## src/rtl/hs_fifo_pkg.sv

```systemverilog
// Shared types for the hs_fifo_buf handshake FIFO: FSM state encodings and
// the occupancy-count width helper.
package hs_fifo_pkg;

  typedef enum logic {
    I_IDLE = 1'b0,
    I_ACK  = 1'b1
  } in_state_t;

  typedef enum logic [1:0] {
    O_IDLE  = 2'd0,
    O_SETUP = 2'd1,
    O_REQ   = 2'd2,
    O_WAIT  = 2'd3
  } out_state_t;

  // Count must represent 0..DEPTH inclusive, hence one bit above the pointer width.
  function automatic int count_width(input int depth);
    return $clog2(depth) + 1;
  endfunction

endpackage

```

## src/rtl/hs_fifo_mem.sv

```systemverilog
// DEPTH x WIDTH storage array for hs_fifo_buf: synchronous write port,
// asynchronous read port. Contents are not reset.
module hs_fifo_mem #(
  parameter int WIDTH = 32,
  parameter int DEPTH = 4,
  parameter int AW    = $clog2(DEPTH)
) (
  input  logic             clk,
  input  logic             we,
  input  logic [AW-1:0]    waddr,
  input  logic [WIDTH-1:0] wdata,
  input  logic [AW-1:0]    raddr,
  output logic [WIDTH-1:0] rdata
);

  logic [WIDTH-1:0] mem [DEPTH];

  // Write port
  always_ff @(posedge clk) begin
    if (we) begin
      mem[waddr] <= wdata;
    end
  end

  assign rdata = mem[raddr];

endmodule

```

## src/rtl/hs_fifo_buf.sv

```systemverilog
// DEPTH-entry FIFO between 4-phase REQ/ACK sender and receiver interfaces.
// Optional protocol checker enabled by defining HS_FIFO_BUF_PROTOCOL_CHECK_EN.
module hs_fifo_buf
  import hs_fifo_pkg::*;
#(
  parameter int WIDTH = 32,
  parameter int DEPTH = 4,
  parameter int CW    = count_width(DEPTH)
) (
  input  logic             clk,
  input  logic             rst,
  input  logic             StoB_REQ,
  input  logic [WIDTH-1:0] DI,
  output logic             BtoS_ACK,
  output logic             BtoR_REQ,
  output logic [WIDTH-1:0] DO,
  input  logic             RtoB_ACK,
  output logic [CW-1:0]    count,
  output logic             full,
  output logic             empty,
  output logic             proto_err
);

  localparam int AW = $clog2(DEPTH);

  in_state_t        in_state, in_next;
  out_state_t       out_state, out_next;
  logic [AW-1:0]    wr_ptr, rd_ptr;
  logic [CW-1:0]    cnt_next;
  logic [WIDTH-1:0] rdata;
  logic             wr_en, pop, load, ack_next, req_next;

  hs_fifo_mem #(.WIDTH(WIDTH), .DEPTH(DEPTH), .AW(AW)) u_mem (
    .clk   (clk),
    .we    (wr_en),
    .waddr (wr_ptr),
    .wdata (DI),
    .raddr (rd_ptr),
    .rdata (rdata)
  );

  // Sender side: accept a word only when there is room, then hold ACK until REQ drops
  always_comb begin
    in_next  = in_state;
    wr_en    = 1'b0;
    ack_next = 1'b0;
    case (in_state)
      I_IDLE: begin
        if (StoB_REQ && !full) begin
          wr_en    = 1'b1;
          ack_next = 1'b1;
          in_next  = I_ACK;
        end else begin
          in_next  = I_IDLE;
        end
      end
      I_ACK: begin
        if (StoB_REQ) begin
          ack_next = 1'b1;
          in_next  = I_ACK;
        end else begin
          in_next  = I_IDLE;
        end
      end
      default: in_next = I_IDLE;
    endcase
  end

  // Receiver side: load DO one cycle ahead of REQ so data is stable at REQ rise
  always_comb begin
    out_next = out_state;
    load     = 1'b0;
    pop      = 1'b0;
    req_next = 1'b0;
    case (out_state)
      O_IDLE: begin
        if (!empty) begin
          load     = 1'b1;
          out_next = O_SETUP;
        end else begin
          out_next = O_IDLE;
        end
      end
      O_SETUP: begin
        req_next = 1'b1;
        out_next = O_REQ;
      end
      O_REQ: begin
        if (RtoB_ACK) begin
          pop      = 1'b1;
          out_next = O_WAIT;
        end else begin
          req_next = 1'b1;
          out_next = O_REQ;
        end
      end
      O_WAIT: begin
        if (RtoB_ACK) begin
          out_next = O_WAIT;
        end else begin
          out_next = O_IDLE;
        end
      end
      default: out_next = O_IDLE;
    endcase
  end

  // Occupancy next value; a simultaneous write and pop cancel out
  always_comb begin
    case ({wr_en, pop})
      2'b10:   cnt_next = count + CW'(1);
      2'b01:   cnt_next = count - CW'(1);
      default: cnt_next = count;
    endcase
  end

  // State, pointers, occupancy and all outputs are registered
  always_ff @(posedge clk or posedge rst) begin
    if (rst) begin
      in_state  <= I_IDLE;
      out_state <= O_IDLE;
      wr_ptr    <= '0;
      rd_ptr    <= '0;
      count     <= '0;
      full      <= 1'b0;
      empty     <= 1'b1;
      BtoS_ACK  <= 1'b0;
      BtoR_REQ  <= 1'b0;
      DO        <= '0;
    end else begin
      in_state  <= in_next;
      out_state <= out_next;
      BtoS_ACK  <= ack_next;
      BtoR_REQ  <= req_next;
      count     <= cnt_next;
      full      <= (cnt_next == CW'(DEPTH));
      empty     <= (cnt_next == CW'(0));
      if (wr_en) begin
        wr_ptr <= wr_ptr + AW'(1);
      end
      if (pop) begin
        rd_ptr <= rd_ptr + AW'(1);
      end
      if (load) begin
        DO <= rdata;
      end
    end
  end

`ifdef HS_FIFO_BUF_PROTOCOL_CHECK_EN
  logic             refused, pend_prev, viol;
  logic [WIDTH-1:0] di_prev;

  // Violation: refused request withdrawn, DI unstable before ACK, or early receiver ACK
  always_comb begin
    viol = 1'b0;
    if ((in_state == I_IDLE) && refused && !StoB_REQ) begin
      viol = 1'b1;
    end else if (pend_prev && StoB_REQ && !BtoS_ACK && (DI != di_prev)) begin
      viol = 1'b1;
    end else if (RtoB_ACK && ((out_state == O_IDLE) || (out_state == O_SETUP))) begin
      viol = 1'b1;
    end else begin
      viol = 1'b0;
    end
  end

  // Checker history and the sticky error flag
  always_ff @(posedge clk or posedge rst) begin
    if (rst) begin
      refused   <= 1'b0;
      pend_prev <= 1'b0;
      di_prev   <= '0;
      proto_err <= 1'b0;
    end else begin
      pend_prev <= StoB_REQ && !BtoS_ACK;
      di_prev   <= DI;
      if ((in_state == I_IDLE) && StoB_REQ && full) begin
        refused <= 1'b1;
      end else if (wr_en || !StoB_REQ) begin
        refused <= 1'b0;
      end
      if (viol) begin
        proto_err <= 1'b1;
      end
    end
  end
`else
  assign proto_err = 1'b0;
`endif

endmodule

```

## config.mk

```make
export PLATFORM = asap7
export DESIGN_NAME = hs_fifo_buf
export DESIGN_NICKNAME = d
export VERILOG_FILES = /design/src/rtl/hs_fifo_pkg.sv /design/src/rtl/hs_fifo_mem.sv /design/src/rtl/hs_fifo_buf.sv
export SDC_FILE = /design/constraint.sdc
export NUM_CORES = 1
export LEC_CHECK = 0
export ABC_AREA = 0
export BUFFER_PORTS_ARGS = -buffer_cell BUFx2_ASAP7_75t_R
export CAP_MARGIN = 20
export CORE_ASPECT_RATIO = 1.1
export CORE_MARGIN = 2
export CORE_UTILIZATION = 44
export CORNER = WC
export CTS_BUF_LIST = BUFx2_ASAP7_75t_R
export CTS_CLUSTER_SIZE = 8
export DETAILED_ROUTE_END_ITERATION = 6
export PLACE_DENSITY_LB_ADDON = 0.3
export SLEW_MARGIN = 30
export SYNTH_ARGS = -nofsm -noshare
export SYNTH_HDL_FRONTEND = slang
export SYNTH_SLANG_ARGS = --single-unit
```

## constraint.sdc

```tcl
# times in ps, capacitances in fF
create_clock -name clk -period 1290 [get_ports clk]
set_input_delay 193.5 -clock clk [delete_from_list [all_inputs] [get_ports clk]]
set_output_delay 193.5 -clock clk [all_outputs]
set_load 5 [all_outputs]
```

; Word-level counts from Yosys, hierarchy flattened
; Memories as Yosys holds them, arrays and structs flattened. A register that Yosys moved wholly into a read port is not among the register bits.
; Cells that the tools add are included.
[classes]
eq_ne = 6
n_addsub = 4
muxes = 17
reduce_logical = 4
bitwise = 1
[op_table]
columns = cell, count
row1 = $mux 1, 12
row2 = $pmux 2 s4, 1
row3 = $eq 2x2->1 const B, 3
row4 = $pmux 3 s2, 1
row5 = $add 2x1->2 const B, 2
row6 = $eq 2x1->1 const B, 2
row7 = $pmux 1 s2, 2
row8 = $add 3x1->3 const B, 1
row9 = $eq 3x3->1 const B, 1
row10 = $logic_not 3->1, 1
row11 = $sub 3x1->3 const B, 1
row12 = $logic_not 2->1, 1
row13 = $mux 2, 1
row14 = $logic_and 1x1->1, 1
row15 = $logic_not 1->1, 1
row16 = $not 1->1, 1
[totals]
ram_bits = 128
output_inout_bits = 40
ff_bits = 13
word_cells = 41
input_bits = 36
mem_count = 1
[memory_table]
columns = memory, depth, word_bits, rd, rd_clocked_by_memory_dff, write_ports, line_no
row1 = u_mem.mem, 4, 32, 1, 1, 1, hs_fifo_mem.sv:16  ; logic [WIDTH-1:0] mem [DEPTH];

; Depth between registers and ports, before layout
[depth]
word_depth = 7
depth_mapped = 10
ltp_nobuf = 7

; Hierarchy
; From an unflattened synthesis, not the netlist that was laid out.
[hier_totals]
hier_cells = 917
hier_area_um2 = 118.710
[by_module_without_submodules]
columns = mod, seq_area_each_um2, instances, cells_each, area_each_um2
row1 = hs_fifo_mem, 37.325, 1, 713, 88.019
row2 = hs_fifo_buf, 17.059, 1, 204, 30.691

; Worst setup path after synthesis
; OpenSTA, ideal clock, no wires.
[synth_timing]
path_kind = input to register
start = input StoB_REQ
end = register empty
setup_slack_ps = 677.9
required_time_ps = 1257.6
setup_ps = 32.4
n_path_buf = 3
arrival_ps = 579.7
stages = 10
path_cell_list = AND3x2 > BUFx6f > OR4x1 > BUFx6f > FAx1 > AND4x1 > OA31x2 > OR3x1 > OA211x2 > BUFx6f
[synth_between]
elab_chain_len = 6
word_cells_on_any_way = 7
classes_between = eq/ne: 2 / mux: 3 / reduce/logical: 2
[synth_rtl]
columns = element, line_no
row1 = "start, declared", hs_fifo_buf.sv:12  ; input logic StoB_REQ,
row2 = $logic_and 1x1->1 *, hs_fifo_buf.sv:49  ; if (StoB_REQ && !full) begin
row3 = $mux 1 *, hs_fifo_buf.sv:49
row4 = $mux 1 *, hs_fifo_buf.sv:47  ; case (in_state)
row5 = $eq 2x1->1 or $eq 2x2->1 (tied branches), hs_fifo_buf.sv:110  ; case ({wr_en, pop})
row6 = $pmux 3 s2 *, hs_fifo_buf.sv:110
row7 = $logic_not 3->1 *, hs_fifo_buf.sv:137  ; empty <= (cnt_next == CW'(0));
row8 = "end signal, assigned", hs_fifo_buf.sv:137
row9 = "end, declared", hs_fifo_buf.sv:20  ; output logic empty,
; Mark *: on every way between the ends. The rest lies on a longest branch, timed or not.
; A chain may end at the register's enable or synchronous reset.

; Final worst setup path
[layout_timing]
start = register wr_ptr[1]
end = memory u_mem.mem[2][3]
[layout_lines]
columns = element, line_no
row1 = "start, declared", hs_fifo_buf.sv:28  ; logic [AW-1:0] wr_ptr, rd_ptr;
row2 = "start signal, assigned", hs_fifo_buf.sv:139  ; wr_ptr <= wr_ptr + AW'(1);
row3 = "end, declared", hs_fifo_mem.sv:16
; No word-level cell before the write port.

==> results.txt <==
----------------------------------------------------
[Run status]
  Outcome ... finished clean

[Detailed routing]
  Number of optimization iterations in the first detailed-route pass ... 4
  Antenna viol nets, final ... 0
  M2 Routed Length ... 886 µm
  Starting DRT DRC Count ... 143
  Remaining design rule violation count ... 0
  Detailed-routed wire length on M4 ... 172 µm
  Via-per-instance ratio ... roughly 6.7
  Total detailed-routing wirelength ... around 2.1 mm
  Routed wirelength normalized by instance count ... 1.98 µm
  Number of vias in the routed layout ... 7,151
  M3 WL ... 986 µm

[Cells and area]
  Net count of the finished layout ... 970
  Footprint of the flip-flops and latches ... 54.4 µm²
  Area of all placed cells without fillers ... 123 µm²
  Fillers ... around 1,400
  Synthesis-to-layout area growth ... 9.89%
  Multi-input gate area in the final layout ... 46.7 µm²
  Number of non-filler instances in the completed layout ... roughly 1,100
  Proportion of layout cells with a drive suffix above 1 ... 0.254
  Antenna cell count ... 0

[Worst setup path]
  CP max stage delay ... approximately 130 ps
  Data arrival at the endpoint of the critical path ... between 600 and 700 ps
  Endpoint of the worst register-to-register path ... u_mem.mem[2][3]
  Crit Path Class ... register to register
  Required time worst endpoint ... 1404 ps
  Register-to-Register Path Depth ... 6
  Critical path cell sequence ... INVx2 > AND3x1 > BUFx6f > BUFx3 > BUFx12 > AO21x1
  Crit path capture type ... register
  Top cell family by delay on the critical path ... buffers and inverters
  Element type at the critical path start ... register
  Flop-to-flop setup slack ... 725 ps
  Worst Path Buf+Inv ... 4
  Largest fanout on the critical path ... 33
  Max stage delay cell, worst path ... DFFASRHQNx1_ASAP7_75t_R
  Source of the worst register-to-register timing path ... wr_ptr[1]

[Worst hold path]
  Class of the worst hold path ... input pin to register
  Startpoint of the lowest-slack hold path ... StoB_REQ
  Terminating pin of the worst hold path ... in_state
  Depth of the worst hold-timing path ... 2

[GRT]
  Vias in the first global route ... 6,617
  Residual overflow from global routing ... 0
  First-pass GRT wire length ... 3.32 mm
  Maximum number of pins on one net before global-route repair ... 83
  Global-route total usage across every layer ... 0.0646

[Timing]
  Achievable Freq ... 1770 MHz
  Slew at the pin closest to its max-slew limit ... 213 ps
  Number of pins with negative max-slew slack in the final report ... 0
  Relative slew slack ... 0.334
  Setup repair after global routing missed its margin ... false
  Final period utilization ... 0.438
  Hold Vio Cnt, Final ... 0
  Setup TNS ... 0 ps
  Final critical path time including I/O delays and setup ... 565 ps
  Maximum clock skew at final layout ... 14.5 ps
  Tightest hold margin ... 74.3 ps
  Final number of setup-violating endpoints ... 0

[Die]
  Floorplan row count ... 61
  I/O pin cnt ... 76
  Floorplan die width ... 19.2 µm
  CORE AREA ... 249 µm²
  Y dimension of the die ... between 20 and 25 µm
  Die footprint ... ~400 µm²
  Effective utilization at floorplan ... 0.449

[Synthesis]
  Share of flip-flops with an asynchronous set or reset after synthesis ... 0.260
  Synthesized instance count ... 839
  Sequential fraction of the synthesis area ... 0.487
  Avg Cell Area, Syn ... between 0.1 and 0.15 µm²
  Library cell with the largest summed area after synthesis ... DFFHQNx1_ASAP7_75t_R
  Synth cell types ... 30
  Top cells by area in the synthesized netlist ... DFFHQNx1_ASAP7_75t_R, DFFASRHQNx1_ASAP7_75t_R, AO21x1_ASAP7_75t_R, NOR2x1_ASAP7_75t_R, OA211x2_ASAP7_75t_R
  Count of state elements after synthesis ... 173
  Post-synth top flop ... DFFHQNx1_ASAP7_75t_R
  Commonest cells in the synthesized netlist ... AO21x1_ASAP7_75t_R, DFFHQNx1_ASAP7_75t_R, INVx1_ASAP7_75t_R
  Synthesized cell area ... 112 µm²
  Most frequent cell after synthesis ... AO21x1_ASAP7_75t_R
  Count of yosys warnings during synthesis ... 1
  Area share of the leading cell type in the synthesized netlist ... 0.334

[Clock tree]
  CTS tree ... done
  Deepest clock path buffer count ... 2
  Post-cts sizing count ... 0
  Insertion delay of the later-clocked pin in the worst-skew pair ... 137 ps
  Setup Buffers After CTS ... 0
  CTS hold repair buffers ... 0
  Number of H-tree branching levels ... 4
  Clock-pin slew on the worst setup and hold paths ... 72 ps
  Cell at the root of the clock tree ... BUFx2_ASAP7_75t_R
  Total CTS buffers ... 17
  Total number of clock tree sinks ... 173

[Run]
  Count of maximum capacitance violations ... 0

[Placed design]
  Count of input and output buffers ... 74
  Post-DP HPWL ... 1.41 mm
  Final estimated routing congestion in global placement ... 0.528
  Placement Cell Area ... 119 µm²
  Number of cells after detailed placement ... 1,034

[Power and ir drop]
  Worst-case vdd ir drop ... 1.66 mV
  Leakage ... ~1200 nW
  Power density cells ... ~5100 nW/µm²

----------------------------------------------------
-- layout make-up --
type | count | share of cell area
clock buffers | 17 | 0.0101
clock inverters | 15 | 0.0161
well taps | 122 | 0.0290
multi-input cells | 488 | 0.380
flip-flops and latches | 173 | 0.443
inverters | 113 | 0.0407
tie cells | 46 | 0.0164
repair buffers | 94 | 0.0649
-- power breakdown --
group | switching, mW | total (mW) | internal (mW)
sequential | 0.0381 | 0.276 | 0.237
combinational | 0.143 | 0.290 | 0.146
clock | 0.0461 | 0.0623 | 0.0162
total | 0.227 | 0.627 | 0.399
-- cells in the final DEF (no fill, tap or decap), types with 2 or more instances in the layout --
| master | n |
|---|---|
| NOR2x1_ASAP7_75t_R | 97 |
| DFFHQNx1_ASAP7_75t_R | 128 |
| CKINVDCx5p33_ASAP7_75t_R | 3 |
| OA211x2_ASAP7_75t_R | 65 |
| NAND2x1_ASAP7_75t_R | 67 |
| INVx1_ASAP7_75t_R | 109 |
| BUFx2_ASAP7_75t_R | 98 |
| OA21x2_ASAP7_75t_R | 36 |
| XNOR2x2_ASAP7_75t_R | 4 |
| INVx4_ASAP7_75t_R | 2 |
| INVx6_ASAP7_75t_R | 2 |
| DFFASRHQNx1_ASAP7_75t_R | 45 |
| BUFx3_ASAP7_75t_R | 5 |
| INVx2_ASAP7_75t_R | 7 |
| BUFx12f_ASAP7_75t_R | 2 |
| AO21x1_ASAP7_75t_R | 131 |
| AND4x1_ASAP7_75t_R | 33 |
| OR3x1_ASAP7_75t_R | 37 |
| TIEHIx1_ASAP7_75t_R | 45 |
| INVx3_ASAP7_75t_R | 4 |
| BUFx6f_ASAP7_75t_R | 3 |
| AND3x1_ASAP7_75t_R | 6 |
-- metal layers --
metal,vias up,GRT usage,share of wire
M1,2913,-,-
M2,3901,0.149,0.42
M3,277,0.124,0.47
M4,58,0.0234,0.081
M5,2,0.0197,0.033
M6,0,0,0
M7,-,0,0
-- logic make-up after synthesis --
kind of cell             count (synthesis)  share of synthesized area
AND/OR/NAND/NOR                        246                      0.199
XOR/XNOR                                 4                    0.00574
adder cells (fa/ha/maj)                  1                    0.00183
buffers and inverters                  176                     0.0951
AO/OA/AOI/OAI                          237                      0.211
other                                    2                   0.000783
flip-flops                             173                      0.487
-- metrics by stage --
step	total power, mW	setup WS, ps	utilization
after floorplan	0.533	678	-
after global placement	0.564	516	0.474
after detailed placement	0.568	643	0.478
after CTS	0.627	728	0.491
after global routing	0.653	710	0.493
final	0.627	725	0.493
-- registers in the layout (all words and copies together) (netlist names) --
signal	flops
BtoR_REQ	1
DO	32
count	3
empty	1
full	1
in_state	1
out_state	2
rd_ptr	2
u_mem.mem	128
wr_ptr	2
-- worst max-delay path by stage --
stage                          from                to  slack [ps]  cells past startpoint
after floorplan            StoB_REQ             empty         678                     10
after global placement     StoB_REQ  u_mem.mem[2][10]         516                      6
after detailed placement   StoB_REQ   u_mem.mem[1][9]         643                      8
after CTS                 wr_ptr[1]   u_mem.mem[2][6]         728                      6
after global routing           full   u_mem.mem[1][7]         710                      7
final                     wr_ptr[1]   u_mem.mem[2][3]         725                      6
Note: power is estimated with default switching activity, not from simulation.
